The PDK used here is IHP SG13G2 with a modified .lib file: the timing, capacitance and power values were changed, while the .lef, .gds and wire RC files are unchanged. All results below are for the modified .lib, and differ from what the original PDK gives.

===== src/rtl/mips_pkg.sv =====
// Shared MIPS definitions: opcodes, instruction field positions and the
// one-hot encoding of the fetch state machine.
package mips_pkg;

  localparam logic [5:0] OP_RTYPE = 6'b000000;
  localparam logic [5:0] OP_LW    = 6'b100011;
  localparam logic [5:0] OP_SW    = 6'b101011;
  localparam logic [5:0] OP_BEQ   = 6'b000100;
  localparam logic [5:0] OP_ADDI  = 6'b001000;
  localparam logic [5:0] OP_J     = 6'b000010;

  localparam int OP_MSB    = 31;
  localparam int OP_LSB    = 26;
  localparam int RS_MSB    = 25;
  localparam int RS_LSB    = 21;
  localparam int RT_MSB    = 20;
  localparam int RT_LSB    = 16;
  localparam int RD_MSB    = 15;
  localparam int RD_LSB    = 11;
  localparam int FUNCT_MSB = 5;
  localparam int FUNCT_LSB = 0;
  localparam int IMM_MSB   = 15;
  localparam int IMM_LSB   = 0;

  typedef enum logic [4:0] {
    S_IDLE  = 5'b00001,
    S_REQ   = 5'b00010,
    S_WAIT  = 5'b00100,
    S_DONE  = 5'b01000,
    S_DRAIN = 5'b10000
  } fetch_state_t;

endpackage


===== src/rtl/instr_fetch_if.sv =====
// Instruction-memory read channel: valid/ready request, valid-only response.
interface instr_fetch_if #(
  parameter int WIDTH = 32
);
  logic             mem_req_valid;
  logic             mem_req_ready;
  logic [WIDTH-1:0] mem_addr;
  logic             mem_rsp_valid;
  logic [WIDTH-1:0] mem_rsp_data;

  modport master (
    output mem_req_valid, mem_addr,
    input  mem_req_ready, mem_rsp_valid, mem_rsp_data
  );

  modport slave (
    input  mem_req_valid, mem_addr,
    output mem_req_ready, mem_rsp_valid, mem_rsp_data
  );
endinterface


===== src/rtl/instr_fields.sv =====
// Pure combinational slicer from an instruction word to its MIPS fields.
module instr_fields
  import mips_pkg::*;
(
  input  logic [31:0] ir,
  output logic [5:0]  op,
  output logic [5:0]  funct,
  output logic [4:0]  rs,
  output logic [4:0]  rt,
  output logic [4:0]  rd,
  output logic [15:0] imm
);

  assign op    = ir[OP_MSB:OP_LSB];
  assign funct = ir[FUNCT_MSB:FUNCT_LSB];
  assign rs    = ir[RS_MSB:RS_LSB];
  assign rt    = ir[RT_MSB:RT_LSB];
  assign rd    = ir[RD_MSB:RD_LSB];
  assign imm   = ir[IMM_MSB:IMM_LSB];

endmodule


===== src/rtl/instr_fetch.sv =====
// Multicycle instruction fetch: one word read per fetch_req, result held in
// the IR and sliced into decoder fields. Outputs come only from registers.
//
//   state   | meaning
//   IDLE    | waiting for fetch_req
//   REQ     | request presented, waiting for mem_req_ready
//   WAIT    | request accepted, waiting for the response
//   DONE    | IR just written, instr_valid high
//   DRAIN   | flushed after acceptance, discarding the response
module instr_fetch
  import mips_pkg::*;
#(
  parameter int          WIDTH    = 32,
  parameter logic [31:0] RESET_IR = 32'h0000_0000
) (
  input  logic             clk,
  input  logic             reset_n,
  input  logic             fetch_req,
  input  logic [WIDTH-1:0] pc,
  input  logic             flush,
  instr_fetch_if.master    mem,
  output logic [WIDTH-1:0] instr,
  output logic [5:0]       op,
  output logic [5:0]       funct,
  output logic [4:0]       rs,
  output logic [4:0]       rt,
  output logic [4:0]       rd,
  output logic [15:0]      imm,
  output logic             instr_valid,
  output logic             busy,
  output logic             err
);

  fetch_state_t     state, state_nxt;
  logic [WIDTH-1:0] ir;
  logic [WIDTH-1:0] addr_q;
  logic             err_q;
  logic             load_addr;
  logic             load_ir;
  logic             err_set;

  // State register
  always_ff @(posedge clk or negedge reset_n) begin
    if (!reset_n) state <= S_IDLE;
    else          state <= state_nxt;
  end

  // Next-state and datapath strobes; flush outranks ready and response
  always_comb begin
    state_nxt = state;
    load_addr = 1'b0;
    load_ir   = 1'b0;
    unique case (state)
      S_IDLE: begin
        if (fetch_req) begin
          load_addr = 1'b1;
          state_nxt = S_REQ;
        end
      end
      S_REQ: begin
        if (flush)                  state_nxt = S_IDLE;
        else if (mem.mem_req_ready) state_nxt = S_WAIT;
      end
      S_WAIT: begin
        if (mem.mem_rsp_valid) begin
          if (flush) begin
            state_nxt = S_IDLE;
          end else begin
            load_ir   = 1'b1;
            state_nxt = S_DONE;
          end
        end else if (flush) begin
          state_nxt = S_DRAIN;
        end
      end
      S_DONE:  state_nxt = S_IDLE;
      S_DRAIN: if (mem.mem_rsp_valid) state_nxt = S_IDLE;
      default: state_nxt = S_IDLE;
    endcase
  end

  // A response is only legal while one is outstanding; unaligned PCs are flagged but still fetched
  always_comb begin
    err_set = (mem.mem_rsp_valid && (state == S_IDLE || state == S_REQ || state == S_DONE))
              || (load_addr && (pc[1:0] != 2'b00));
  end

  // Address register, instruction register and sticky error flag
  always_ff @(posedge clk or negedge reset_n) begin
    if (!reset_n) begin
      addr_q <= '0;
      ir     <= WIDTH'(RESET_IR);
      err_q  <= 1'b0;
    end else begin
      if (load_addr) addr_q <= pc;
      if (load_ir)   ir     <= mem.mem_rsp_data;
      if (err_set)   err_q  <= 1'b1;
    end
  end

  assign mem.mem_req_valid = (state == S_REQ);
  assign mem.mem_addr      = addr_q;
  assign instr             = ir;
  assign instr_valid       = (state == S_DONE);
  assign busy              = (state != S_IDLE);
  assign err               = err_q;

  instr_fields u_fields (
    .ir    (ir[31:0]),
    .op    (op),
    .funct (funct),
    .rs    (rs),
    .rt    (rt),
    .rd    (rd),
    .imm   (imm)
  );

endmodule


===== src/flat_wrapper.sv =====
// flat-port wrapper written by rule: the top's interface ports become plain ports
module instr_fetch_flat import mips_pkg::*;
#(
  parameter int          WIDTH    = 32,
  parameter logic [31:0] RESET_IR = 32'h0000_0000
)
  (clk, reset_n, fetch_req, pc, flush, instr, op, funct, rs, rt, rd, imm, instr_valid, busy, err, mem_mem_req_valid, mem_mem_addr, mem_mem_req_ready, mem_mem_rsp_valid, mem_mem_rsp_data);
  instr_fetch_if #(.WIDTH(WIDTH)) mem_i ();
  input  logic clk;
  input  logic reset_n;
  input  logic fetch_req;
  input  logic [WIDTH-1:0] pc;
  input  logic flush;
  output logic [WIDTH-1:0] instr;
  output logic [5:0] op;
  output logic [5:0] funct;
  output logic [4:0] rs;
  output logic [4:0] rt;
  output logic [4:0] rd;
  output logic [15:0] imm;
  output logic instr_valid;
  output logic busy;
  output logic err;
  output wire logic [$bits(mem_i.mem_req_valid)-1:0] mem_mem_req_valid;
  output wire logic [$bits(mem_i.mem_addr)-1:0] mem_mem_addr;
  input wire logic [$bits(mem_i.mem_req_ready)-1:0] mem_mem_req_ready;
  input wire logic [$bits(mem_i.mem_rsp_valid)-1:0] mem_mem_rsp_valid;
  input wire logic [$bits(mem_i.mem_rsp_data)-1:0] mem_mem_rsp_data;
  assign mem_mem_req_valid = mem_i.mem_req_valid;
  assign mem_mem_addr = mem_i.mem_addr;
  assign mem_i.mem_req_ready = mem_mem_req_ready;
  assign mem_i.mem_rsp_valid = mem_mem_rsp_valid;
  assign mem_i.mem_rsp_data = mem_mem_rsp_data;
  instr_fetch #(.WIDTH(WIDTH), .RESET_IR(RESET_IR)) u_core (.clk(clk), .reset_n(reset_n), .fetch_req(fetch_req), .pc(pc), .flush(flush), .mem(mem_i), .instr(instr), .op(op), .funct(funct), .rs(rs), .rt(rt), .rd(rd), .imm(imm), .instr_valid(instr_valid), .busy(busy), .err(err));
endmodule

===== config.mk =====
export PLATFORM = ihp-sg13g2
export DESIGN_NAME = instr_fetch_flat
export DESIGN_NICKNAME = d
export VERILOG_FILES = /design/src/rtl/mips_pkg.sv /design/src/rtl/instr_fetch_if.sv /design/src/rtl/instr_fields.sv /design/src/rtl/instr_fetch.sv /design/src/flat_wrapper.sv
export SDC_FILE = /design/constraint.sdc
export NUM_CORES = 1
export LEC_CHECK = 0
export BUFFER_PORTS_ARGS = -buffer_cell sg13g2_buf_2
export CAP_MARGIN = 10
export CORE_ASPECT_RATIO = 1.25
export CORE_MARGIN = 18
export CORE_UTILIZATION = 40
export CTS_BUF_LIST = sg13g2_buf_16
export DETAILED_ROUTE_END_ITERATION = 10
export GPL_TIMING_DRIVEN = 0
export LIB_FILES = /design/modified/sg13g2_stdcell_typ_1p20V_25C.lib
export PLACE_DENSITY = 0.81
export SETUP_SLACK_MARGIN = 0.1
export SLEW_MARGIN = 30
export SYNTH_ARGS = -nofsm -noshare
export SYNTH_HDL_FRONTEND = slang
export SYNTH_SLANG_ARGS = --single-unit
export TNS_END_PERCENT = 1

===== constraint.sdc =====
create_clock -name clk -period 1.9 [get_ports clk]
set_input_delay 0.38 -clock clk [delete_from_list [all_inputs] [get_ports clk]]
set_output_delay 0.38 -clock clk [all_outputs]
set_load 0.05 [all_outputs]

===== ihp-sg13g2_excerpts/config.mk =====
# From ihp-sg13g2/config.mk (excerpt)
# The design's config.mk overrides what is set with ?=.
export DONT_USE_CELLS += \
sg13g2_lgcp_1 \
sg13g2_sighold \
sg13g2_slgcp_1 \
sg13g2_dfrbp_2
export CORE_MARGIN ?= 17.5
export PLACE_DENSITY ?= 0.65
export MIN_ROUTING_LAYER    ?= Metal2
export MAX_ROUTING_LAYER    ?= Metal5

===== ihp-sg13g2_excerpts/tech.lef =====
# From ihp-sg13g2/lef/sg13g2_tech.lef (excerpt)
LAYER Metal1
  TYPE ROUTING ;
  DIRECTION HORIZONTAL ;
  PITCH 0.42 ;
  WIDTH 0.16 ;
END Metal1
LAYER Metal2
  TYPE ROUTING ;
  DIRECTION VERTICAL ;
  PITCH 0.48 ;
  WIDTH 0.20 ;
END Metal2
LAYER Metal3
  TYPE ROUTING ;
  DIRECTION HORIZONTAL ;
  PITCH 0.42 ;
  WIDTH 0.20 ;
END Metal3
LAYER Metal4
  TYPE ROUTING ;
  DIRECTION VERTICAL ;
  PITCH 0.48 ;
  WIDTH 0.20 ;
END Metal4
LAYER Metal5
  TYPE ROUTING ;
  DIRECTION HORIZONTAL ;
  PITCH 0.42 ;
  WIDTH 0.20 ;
END Metal5
# From ihp-sg13g2/lef/sg13g2_stdcell.lef (excerpt)
SITE CoreSite
  CLASS CORE ;
  SIZE 0.48 BY 3.78 ;
END CoreSite

===== ihp-sg13g2_excerpts/setRC.tcl =====
# From ihp-sg13g2/setRC.tcl (excerpt)
# Resistance in kohm and capacitance in pF, per um of wire. Final timing uses extracted values instead.
set_layer_rc -layer Metal2 -resistance 2.53519E-03 -capacitance 1.69121E-04
set_layer_rc -layer Metal3 -resistance 1.54329E-03 -capacitance 1.82832E-04
set_layer_rc -layer Metal4 -resistance 6.31424E-04 -capacitance 1.66454E-04
set_layer_rc -layer Metal5 -resistance 6.84051E-04 -capacitance 8.57431E-05
set_wire_rc -signal -resistance 2.07259E-03 -capacitance 1.73072E-04
set_wire_rc -clock -resistance 2.48603E-03 -capacitance 1.44812E-04

===== ihp-sg13g2_excerpts/modified/cells.lib =====
/* modified .lib (not the original values) */
/* Excerpt of the modified library that the flow read. It holds, for a selection of cell families,
   the type with the most instances after synthesis. It also covers part of the worst setup path
   after synthesis. Some of that path's arcs have their delay table, with only the index points near
   the path's slews and loads. The other tables are samples, cut to their first index points. Other
   cells, attributes and tables are omitted. */
/* /design/modified/sg13g2_stdcell_typ_1p20V_25C.lib (modified) */
library (sg13g2_stdcell_typ_1p20V_25C) {
  delay_model : table_lookup;
  capacitive_load_unit (1,pf);
  leakage_power_unit : "1pW";
  time_unit : "1ns";
  voltage_unit : "1V";
  input_threshold_pct_fall : 50;
  input_threshold_pct_rise : 50;
  nom_voltage : 1.2;
  output_threshold_pct_fall : 50;
  output_threshold_pct_rise : 50;
  slew_lower_threshold_pct_fall : 20;
  slew_lower_threshold_pct_rise : 20;
  slew_upper_threshold_pct_fall : 80;
  slew_upper_threshold_pct_rise : 80;
  power_lut_template (POWER_7x7ds1) {
    variable_1 : input_transition_time;
    variable_2 : total_output_net_capacitance;
  }
  lu_table_template (TIMING_DELAY_7x7ds1) {
    variable_1 : input_net_transition;
    variable_2 : total_output_net_capacitance;
  }
  power_lut_template (passive_POWER_7x1ds1) {
    variable_1 : input_transition_time;
  }
  cell (sg13g2_a21oi_1) {
    area : 9.072;
    cell_leakage_power : 133.938;
    pin (Y) {
      direction : "output";
      function : "!((A1*A2)+B1)";
      max_capacitance : 0.3;
      timing () {
        related_pin : "A1";
        timing_sense : negative_unate;
        timing_type : combinational;
        cell_rise (TIMING_DELAY_7x7ds1) {
          index_1 ("0.0186, 0.0966, 0.174");
          index_2 ("0.001, 0.0234, 0.039");
          values ( \
            "0.0464411, 0.176916, 0.266049", \
            "0.0719213, 0.20905, 0.298603", \
            "0.0858692, 0.236067, 0.326759" \
          );
        }
      }
    }
    pin (A1) {
      direction : "input";
      capacitance : 0.00301392;
      rise_capacitance : 0.00298592;
      fall_capacitance : 0.00304192;
    }
    pin (A2) {
      direction : "input";
      capacitance : 0.00304949;
      rise_capacitance : 0.00309582;
      fall_capacitance : 0.00300316;
    }
    pin (B1) {
      direction : "input";
      capacitance : 0.00287829;
      rise_capacitance : 0.0029488;
      fall_capacitance : 0.00280779;
    }
  }
  cell (sg13g2_and2_1) {
    area : 9.072;
    cell_leakage_power : 233.937;
    pin (X) {
      direction : "output";
      function : "(A*B)";
      max_capacitance : 0.3;
      timing () {
        related_pin : "A";
        timing_sense : positive_unate;
        timing_type : combinational;
        cell_rise (TIMING_DELAY_7x7ds1) {
          index_1 ("0.0186, 0.0966");
          index_2 ("0.001, 0.0234");
          values ( \
            "0.0623196, 0.126977", \
            "0.092578, 0.15815" \
          );
        }
      }
    }
    pin (A) {
      direction : "input";
      capacitance : 0.00249171;
      rise_capacitance : 0.00249348;
      fall_capacitance : 0.00248993;
    }
    pin (B) {
      direction : "input";
      capacitance : 0.0024854;
      rise_capacitance : 0.00253771;
      fall_capacitance : 0.00243309;
    }
  }
  cell (sg13g2_buf_1) {
    area : 7.2576;
    cell_leakage_power : 127.968;
    pin (X) {
      direction : "output";
      function : "A";
      max_capacitance : 0.3;
      timing () {
        related_pin : "A";
        timing_sense : positive_unate;
        timing_type : combinational;
        cell_rise (TIMING_DELAY_7x7ds1) {
          index_1 ("0.0186, 0.0966, 0.174");
          index_2 ("0.001, 0.0234");
          values ( \
            "0.0601381, 0.139531", \
            "0.100399, 0.180566", \
            "0.125583, 0.206643" \
          );
        }
      }
      internal_power () {
        related_pin : "A";
        rise_power (POWER_7x7ds1) {
          index_1 ("0.0186, 0.0966, 0.174");
          index_2 ("0.001, 0.0234, 0.039");
          values ( \
            "0.00320008, 0.00342968, 0.00342378", \
            "0.00304811, 0.0032363, 0.00327931", \
            "0.00306938, 0.00320744, 0.00321227" \
          );
        }
      }
    }
    pin (A) {
      direction : "input";
      capacitance : 0.00226339;
      rise_capacitance : 0.00229273;
      fall_capacitance : 0.00223405;
    }
  }
  cell (sg13g2_dfrbpq_1) {
    area : 48.9888;
    cell_leakage_power : 556.462;
    pin (Q) {
      direction : "output";
      function : "IQ";
      max_capacitance : 0.3;
      timing () {
        related_pin : "CLK";
        timing_sense : non_unate;
        timing_type : rising_edge;
        cell_rise (TIMING_DELAY_7x7ds1) {
          index_1 ("0.0186, 0.0966");
          index_2 ("0.0234, 0.039, 0.0648");
          values ( \
            "0.310178, 0.370821, 0.471439", \
            "0.363583, 0.424388, 0.524504" \
          );
        }
      }
    }
    pin (CLK) {
      direction : "input";
      capacitance : 0.00288047;
      rise_capacitance : 0.00308812;
      fall_capacitance : 0.0026382;
      internal_power () {
        rise_power (passive_POWER_7x1ds1) {
          index_1 ("0.0186, 0.0966, 0.174");
          values ( \
            "0.0058548, 0.00565007, 0.00566406" \
          );
        }
      }
    }
    pin (D) {
      direction : "input";
      capacitance : 0.0014764;
      rise_capacitance : 0.00146591;
      fall_capacitance : 0.00148691;
    }
    pin (RESET_B) {
      direction : "input";
      capacitance : 0.00529013;
      rise_capacitance : 0.00530045;
      fall_capacitance : 0.00528152;
    }
    ff (IQ,IQN) {
      clear : "RESET_B'";
      clocked_on : "CLK";
      next_state : "D";
    }
  }
  cell (sg13g2_inv_1) {
    area : 5.4432;
    cell_leakage_power : 63.6332;
    pin (Y) {
      direction : "output";
      function : "!(A)";
      max_capacitance : 0.3;
      timing () {
        related_pin : "A";
        timing_sense : negative_unate;
        timing_type : combinational;
        cell_rise (TIMING_DELAY_7x7ds1) {
          index_1 ("0.0186, 0.0966, 0.174");
          index_2 ("0.001, 0.0234");
          values ( \
            "0.0300245, 0.123949", \
            "0.0581568, 0.185973", \
            "0.0722106, 0.235104" \
          );
        }
      }
    }
    pin (A) {
      direction : "input";
      capacitance : 0.00301082;
      rise_capacitance : 0.00306516;
      fall_capacitance : 0.0029565;
    }
  }
  cell (sg13g2_mux2_1) {
    area : 18.144;
    cell_leakage_power : 413.85;
    pin (X) {
      direction : "output";
      function : "(!S*A0)+(S*A1)";
      max_capacitance : 0.3;
      timing () {
        related_pin : "A0";
        timing_sense : positive_unate;
        timing_type : combinational;
        cell_rise (TIMING_DELAY_7x7ds1) {
          index_1 ("0.0186, 0.0966");
          index_2 ("0.001, 0.0234, 0.039");
          values ( \
            "0.0715415, 0.135491, 0.175688", \
            "0.103701, 0.167952, 0.208236" \
          );
        }
      }
      internal_power () {
        related_pin : "S";
        rise_power (POWER_7x7ds1) {
          index_1 ("0.0186, 0.0966");
          index_2 ("0.001, 0.0234, 0.039");
          values ( \
            "0.00517376, 0.0053907, 0.00540638", \
            "0.0051217, 0.00532764, 0.00536092" \
          );
        }
      }
    }
    pin (A0) {
      direction : "input";
      capacitance : 0.00339227;
      rise_capacitance : 0.00344407;
      fall_capacitance : 0.00334046;
    }
    pin (A1) {
      direction : "input";
      capacitance : 0.00351922;
      rise_capacitance : 0.00357082;
      fall_capacitance : 0.00346763;
    }
    pin (S) {
      direction : "input";
      capacitance : 0.00616138;
      rise_capacitance : 0.00621784;
      fall_capacitance : 0.00610492;
    }
  }
  cell (sg13g2_nand2_1) {
    area : 7.2576;
    pin (Y) {
      direction : "output";
      function : "!(A*B)";
      max_capacitance : 0.3;
      timing () {
        related_pin : "B";
        timing_sense : negative_unate;
        timing_type : combinational;
        cell_fall (TIMING_DELAY_7x7ds1) {
          index_1 ("0.0966, 0.174");
          index_2 ("0.001, 0.0234");
          values ( \
            "0.0728272, 0.201373", \
            "0.0902449, 0.239558" \
          );
        }
      }
    }
    pin (A) {
      direction : "input";
      capacitance : 0.00282821;
      rise_capacitance : 0.00286909;
      fall_capacitance : 0.00278734;
    }
    pin (B) {
      direction : "input";
      capacitance : 0.00291856;
      rise_capacitance : 0.00303411;
      fall_capacitance : 0.002803;
    }
  }
  cell (sg13g2_nand2b_1) {
    area : 9.072;
    cell_leakage_power : 212.22;
    pin (Y) {
      direction : "output";
      function : "!(!A_N*B)";
      max_capacitance : 0.3;
    }
    pin (A_N) {
      direction : "input";
      capacitance : 0.00219734;
      rise_capacitance : 0.00222666;
      fall_capacitance : 0.00216801;
    }
    pin (B) {
      direction : "input";
      capacitance : 0.00296486;
      rise_capacitance : 0.00308084;
      fall_capacitance : 0.0028489;
    }
  }
  cell (sg13g2_nor4_1) {
    area : 10.8864;
    cell_leakage_power : 129.69;
    pin (Y) {
      direction : "output";
      function : "!(A+B+C+D)";
      max_capacitance : 0.3;
      timing () {
        related_pin : "D";
        timing_sense : negative_unate;
        timing_type : combinational;
        cell_rise (TIMING_DELAY_7x7ds1) {
          index_1 ("0.0186, 0.0966");
          index_2 ("0.039, 0.0648, 0.108");
          values ( \
            "0.718006, 1.13316, 1.82757", \
            "0.754082, 1.17053, 1.86562" \
          );
        }
      }
    }
    pin (A) {
      direction : "input";
      capacitance : 0.00385291;
      rise_capacitance : 0.0038086;
      fall_capacitance : 0.00389721;
    }
    pin (B) {
      direction : "input";
      capacitance : 0.00387387;
      rise_capacitance : 0.00386209;
      fall_capacitance : 0.00388563;
    }
    pin (C) {
      direction : "input";
      capacitance : 0.00383431;
      rise_capacitance : 0.00385216;
      fall_capacitance : 0.00381644;
    }
    pin (D) {
      direction : "input";
      capacitance : 0.00365404;
      rise_capacitance : 0.00377255;
      fall_capacitance : 0.00353554;
    }
  }
  cell (sg13g2_o21ai_1) {
    area : 9.072;
    cell_leakage_power : 153.234;
    pin (Y) {
      direction : "output";
      function : "!((A1+A2)*B1)";
      max_capacitance : 0.3;
      timing () {
        related_pin : "A1";
        timing_sense : negative_unate;
        timing_type : combinational;
        cell_rise (TIMING_DELAY_7x7ds1) {
          index_1 ("0.0186, 0.0966, 0.174");
          index_2 ("0.001, 0.0234");
          values ( \
            "0.100931, 0.337677", \
            "0.143976, 0.386608", \
            "0.171965, 0.428485" \
          );
        }
      }
    }
    pin (A1) {
      direction : "input";
      capacitance : 0.00384357;
      rise_capacitance : 0.00394917;
      fall_capacitance : 0.00373797;
    }
    pin (A2) {
      direction : "input";
      capacitance : 0.00380828;
      rise_capacitance : 0.0040214;
      fall_capacitance : 0.00359517;
    }
    pin (B1) {
      direction : "input";
      capacitance : 0.00365898;
      rise_capacitance : 0.00376157;
      fall_capacitance : 0.00355639;
    }
  }
  cell (sg13g2_or2_2) {
    area : 10.8864;
    cell_leakage_power : 168.119;
    pin (X) {
      direction : "output";
      function : "(A+B)";
      max_capacitance : 0.6;
      timing () {
        related_pin : "A";
        timing_sense : positive_unate;
        timing_type : combinational;
        cell_rise (TIMING_DELAY_7x7ds1) {
          index_1 ("0.0186, 0.0966");
          index_2 ("0.001, 0.0468");
          values ( \
            "0.0665774, 0.138187", \
            "0.108122, 0.1805" \
          );
        }
      }
    }
    pin (A) {
      direction : "input";
      capacitance : 0.0027017;
      rise_capacitance : 0.00268881;
      fall_capacitance : 0.0027146;
    }
    pin (B) {
      direction : "input";
      capacitance : 0.00251199;
      rise_capacitance : 0.00256963;
      fall_capacitance : 0.00245434;
    }
  }
  cell (sg13g2_xor2_1) {
    area : 14.5152;
    cell_leakage_power : 280.922;
    pin (X) {
      direction : "output";
      function : "(A^B)";
      max_capacitance : 0.3;
      timing () {
        related_pin : "A";
        timing_sense : non_unate;
        timing_type : combinational;
        cell_rise (TIMING_DELAY_7x7ds1) {
          index_1 ("0.0186, 0.0966, 0.174");
          index_2 ("0.001, 0.0234");
          values ( \
            "0.062837, 0.204014", \
            "0.0934534, 0.239431", \
            "0.11219, 0.269244" \
          );
        }
      }
    }
    pin (A) {
      direction : "input";
      capacitance : 0.00827319;
      rise_capacitance : 0.00837166;
      fall_capacitance : 0.00817471;
    }
    pin (B) {
      direction : "input";
      capacitance : 0.00739528;
      rise_capacitance : 0.00751215;
      fall_capacitance : 0.00727841;
    }
  }
}

Results with the modified .lib:
# ---- Word-level counts from Yosys, hierarchy flattened
# Index checks and enable logic that the tools add are counted.
dict set report classes {
  reduce_logical 7
  eq_ne 10
  n_mux 13
}
# operator n
set ops {}
lappend ops {{$mux 5} 6}
lappend ops {{$pmux 5 s4} 1}
lappend ops {{$eq 5x1->1 const B} 1}
lappend ops {{$eq 5x2->1 const B} 1}
lappend ops {{$eq 5x3->1 const B} 1}
lappend ops {{$eq 5x4->1 const B} 1}
lappend ops {{$eq 5x5->1 const B} 1}
lappend ops {{$mux 1} 5}
lappend ops {{$ne 5x1->1 const B} 1}
lappend ops {{$mux 4} 1}
lappend ops {{$ne 2x2->1 const B} 2}
lappend ops {{$reduce_and 4->1} 1}
lappend ops {{$logic_or 1x1->1} 3}
lappend ops {{$ne 3x2->1 const B} 1}
lappend ops {{$ne 3x3->1 const B} 1}
lappend ops {{$logic_and 1x1->1} 2}
lappend ops {{$reduce_bool 2->1} 1}
dict set report totals {
  register_bits 70
  elab_cells 34
  input_bits 70
  out_inout_bits 111
}

# ---- Logic depth before layout (Yosys ltp)
dict set report logic_depth {
  ltp_word 5
  mapped_depth 6
  mapped_depth_nobuf 4
}

# ---- By module
# Synthesis repeated with hierarchy kept, for this count alone.
dict set report unflattened {
  cells_unflattened 217
  area_unflattened_um2 5356.0
}
# mod instances seq_area_each_um2 cells_each area_per_inst_um2
set modules_own_cells {}
lappend modules_own_cells {instr_fetch 1 3429.2 174 5044.0}
lappend modules_own_cells {instr_fields 1 0.0 43 312.1}

# ---- Worst setup path after synthesis
# OpenSTA, ideal clock, no wires.
dict set report synth_timing {
  path_type {reg-to-output}
  start {register u_core.state[3]}
  end {output port instr_valid}
  n_path_buf 0
  t_arrival_ps 1321
  setup_slack_ps 199
  stages_incl_launch_ff 3
  required_time_ps 1520
  cell_sequence {dfrbpq_1 -> nand2_1 -> nor4_1}
}
dict set report synth_between {
  elab_chain_len 1
}
# element line_no
set synth_lines {}
lappend synth_lines {{start, declared} instr_fetch.sv:34} ;# fetch_state_t state, state_nxt;
lappend synth_lines {{start signal, assigned} instr_fetch.sv:45} ;# else state <= state_nxt;
lappend synth_lines {{$eq 5x4->1} instr_fetch.sv:104} ;# assign instr_valid = (state == S_DONE);
lappend synth_lines {{end, declared} flat_wrapper.sv:21} ;# output logic instr_valid;
# No other way between the ends.

# ---- Worst setup path in the final report
dict set report layout_timing {
  start {register u_core.state[1]}
  end {output port busy}
}
dict set report layout_between {
  elab_chain_len 1
}
# element line_no
set layout_lines {}
lappend layout_lines {{$ne 5x1->1} instr_fetch.sv:105} ;# assign busy = (state != S_IDLE);
lappend layout_lines {{end, declared} flat_wrapper.sv:22} ;# output logic busy;
# No other way between the ends.

# ---- Cells and area after synthesis, for the excerpt's cell types
# cell_type n area_um2
set synth_cells_by_type {}
lappend synth_cells_by_type {dfrbpq_1 70 3429.2}
lappend synth_cells_by_type {mux2_1 62 1124.9}
lappend synth_cells_by_type {buf_1 44 319.3}
lappend synth_cells_by_type {o21ai_1 4 36.3}
lappend synth_cells_by_type {nor4_1 3 32.7}
lappend synth_cells_by_type {a21oi_1 3 27.2}
lappend synth_cells_by_type {nand2b_1 3 27.2}
lappend synth_cells_by_type {nand2_1 3 21.8}
lappend synth_cells_by_type {inv_1 3 16.3}
lappend synth_cells_by_type {or2_2 2 21.8}
lappend synth_cells_by_type {and2_1 2 18.1}
lappend synth_cells_by_type {xor2_1 1 14.5}
lappend synth_cells_by_type {{types not in the excerpt (14)} 28 393.7}
lappend synth_cells_by_type {{all cells} 228 5483.1}

# ---- Worst setup path after synthesis, arc by arc
# OpenSTA, ideal clock, no wires.
dict set report synth_path_start {
  path_type {reg-to-output}
  launch_clock_arrival_ns 0.0000
}
# cell_type pins edges in_slew_ns load_cap_pF cell_delay_ns out_arrival_ns
set synth_arcs {}
lappend synth_arcs {dfrbpq_1 {CLK -> Q} {rise -> rise} 0.0000 0.0244 0.3012 0.3012}
lappend synth_arcs {nand2_1 {B -> Y} {rise -> fall} 0.1499 0.0035 0.1010 0.4022}
lappend synth_arcs {nor4_1 {D -> Y} {fall -> rise} 0.0689 0.0500 0.9186 1.3208}
dict set report synth_capture {
  t_arrival_ns 1.3208
  required_time_ns 1.5200
  setup_slack_ns 0.1992
}

Results with the modified .lib:
==> flow_summary_export.csv <==
group,metric,value,unit
die,nWellTaps,0,
drt,vias,2333,
outcome,violations,"fanout limit",
timing,worstMarginPinSlew,0.292,ns
clock_tree,clkTransAtPathRegs,0.03,ns
placed_design,gp_congestion,0.548,
logic_synthesis,ys_seq_area_share,62.5,%
drt,metal2Wirelength,7290,µm
worst_setup_path,critPathTopFamily,"buffers and inverters",
drt,viasPerCell,5.07,
logic_synthesis,synth_area_leaders,"dfrbpq_1 (63%), mux2_1 (21%), buf_1 (5.8%)",
logic_synthesis,synth_cell_types,26,
finish,syn2layout_area_growth,48.9,%
logic_synthesis,synth_fp_nets,298,
flow_run,maxCapViolCount,0,
timing,layout_worst_path_cycle_share,90.3,%
finish,drive_above_1_share,48.7,%
grt,grt_start_max_net_pins,17,
die,core-area,13400,µm²
grt,first_global_vias,2464,
die,ioPinCount,181,
worst_setup_path,critPathArrivalTime,1.34,ns
timing,setup_viol,0,
die,num_rows,34,
drt,wl_metal4,52,µm
worst_setup_path,endpoint_kind,"output port",
worst_setup_path,cp_common_cell,"buf_2",
worst_setup_path,cp_cell_sequence,"buf_8, buf_2, nor3_2, buf_1, nand2_1, buf_2",
clock_tree,hold_buffers,0,
worst_setup_path,cpMaxStageDelayCell,"dfrbpq_1",
clock_tree,cts_buffers,17,
finish,final_cell_mix,"buf_2 (190), dfrbpq_1 (70), mux2_1 (62)",
timing,finalCriticalPeriod,1.72,ns
die,start_util,41.0,%
finish,layout.nets,522,
worst_setup_path,worst_ep_required_time,1.52,ns
drt,drt_pre_antenna_iters,4,
worst_setup_path,criticalPathCategory,"flip-flop to output port",
drt,initialDrtViolationCount,83,
die,fp.dieArea,23500,µm²
timing,clock-skew-final,0.00913,ns
clock_tree,ctsHtreeMaxLevel,4,
clock_tree,tritoncts,"built",
power,cellLeakagePower,641,nW
logic_synthesis,yosysTopAreaCell,"dfrbpq_1",
logic_synthesis,synth.top_cell.area_share,62.5,%
grt,track_usage,7.52,%
grt,grt_pass1_wl,18900,µm
die,die_height,167,µm
timing,hold_slack,0.327,ns
timing,slew_violations,0,
worst_setup_path,start_kind,"flip-flop",
logic_synthesis,synth_ff_type,"dfrbpq_1",
worst_setup_path,cp_slowest_stage_delay,0.25,ns
timing,drv_fanout,1,
timing,fmax,583,MHz
clock_tree,cts.sinks,70,
timing,relSlewSlack,88.3,%
placed_design,dp.final_hpwl,10800,µm
timing,hold_viol,0,
outcome,status,"finished with violations",
power,power,5.35,mW
finish,antennaDiodeCount,0,
logic_synthesis,yosysWarnings,1,
min_path,hp-class,"input port to flip-flop",
grt,antenna_found_initial,0,
worst_setup_path,worst-path-buf-inv,4,
drt,ant_nets,0,
drt,drc,0,
grt,grt_overflow,0,
clock_tree,clock_latency,0.27,ns
drt,wire_per_inst,28.3,µm
drt,wl_metal3,5680,µm
placed_design,portBuffers,180,
logic_synthesis,syn-cell-area,5480,µm²
die,die_w,141,µm
clock_tree,clockBufferDepth,2,
worst_setup_path,cp_max_fo,8,
timing,rsz0062_at_grt,"yes",
power,power.density,655,nW/µm²
logic_synthesis,synth_seq_cells,70,
power,ir_drop,5830,µV
logic_synthesis,avgSynthCellArea,24.0,µm²
clock_tree,clockRootBuffer,"buf_16",
logic_synthesis,synth_cells,228,
finish,mostFrequentLayoutCell,"buf_2",
drt,routed_wl,13000,µm
## synthesized netlist by cell type, drive strengths merged, types with 2 or more instances
cell type  number
nor3            4
dfrbpq         70
nor2            2
and2            2
inv             3
nor4            3
or2             4
mux2           65
nand2           3
nand2b          5
buf            52
o21ai           4
a21oi           3
a21o            2
a221oi          2
## metal layers
| layer | part of all wire, % | vias up | GRT usage [%] |
|---|---|---|---|
| Metal3 | 44 | 10 | 11.5 |
| Metal5 | 0 | - | 0 |
| Metal2 | 56 | 1062 | 19.4 |
| Metal4 | 0.40 | 0 | 0 |
| Metal1 | - | 1261 | - |
## final cells by class
cell class / instances / area, µm²
inverter: 3 / 16.3
buffer: 52 / 457
clock buffer: 17 / 771
clock inverter: 10 / 54.4
timing repair buffer: 205 / 1850
fill: 683 / 5220
multi-input combinational: 103 / 1590
sequential: 70 / 3430
## worst reg2reg max path, stage delays in order (launching register included)
cell,delay [ns]
dfrbpq_1,0.24
buf_4,0.09
buf_1,0.18
nor2_1,0.20
nand3_1,0.14
buf_2,0.19
buf_2,0.16
buf_2,0.19
mux2_1,0.16
## flip-flops by register name, summed over array words and instances, names as in the netlist
signal	cells
u_core.mem.mem_addr	32
u_core.err	1
u_core.state	5
u_core.instr	32
## per-stage QoR
step / instances / setup TNS [ns] / setup slack (ns) / instance area [µm²] / util [%]
2_1_floorplan: 228 / 0 / 0.199 / 5480 / -
3_3_place_gp: 408 / 0 / 0.0469 / 7120 / 53.2
3_5_place_dp: 427 / -8.60 / -0.335 / 7250 / 54.2
4_1_cts: 457 / 0 / 0.0558 / 8130 / 60.7
5_1_grt: 460 / 0 / 0.0622 / 8170 / 61.0
6_report: 460 / 0 / 0.184 / 8170 / 61.0
## logic make-up after synthesis
group | synth area share (%)
buffers and inverters | 8.60
flip-flops | 62.5
XOR/XNOR | 0.265
multiplexers | 21.6
AND/OR/NAND/NOR | 4.83
AO/OA/AOI/OAI | 2.15
## power breakdown
| part | switching, mW | internal, mW |
|---|---|---|
| registers | 0.226 | 1.47 |
| clock network | 0.516 | 0.736 |
| logic | 1.85 | 0.552 |
| total | 2.59 | 2.75 |
## path summary, 6_finish.rpt
kind	start	endpoint	slack, ns	cells past startpoint
min in group asynchronous	reset_n	u_core.mem.mem_addr[28]$_DFFE_PN0P_	0.59	2
max reg2reg	u_core.state[2]$_DFFE_PN0P_	u_core.mem.mem_addr[23]$_DFFE_PN0P_	0.19	8
min	mem_mem_rsp_data[9]	u_core.instr[9]$_DFFE_PN0P_	0.33	2
max in group asynchronous	reset_n	u_core.instr[24]$_DFFE_PN0P_	0.56	4
max	u_core.state[1]$_DFFE_PN0P_	busy	0.18	6
min reg2reg	u_core.mem.mem_addr[2]$_DFFE_PN0P_	u_core.mem.mem_addr[2]$_DFFE_PN0P_	0.40	1
## repair_timing
item	4_1_cts	5_1_grt
endpoints found under the hold margin	0	0
setup buffers	3	3
pin swaps	1	1
endpoints found under the setup margin	51	51
resized for setup	5	5
No activity file was read; power rests on OpenSTA's default activity.
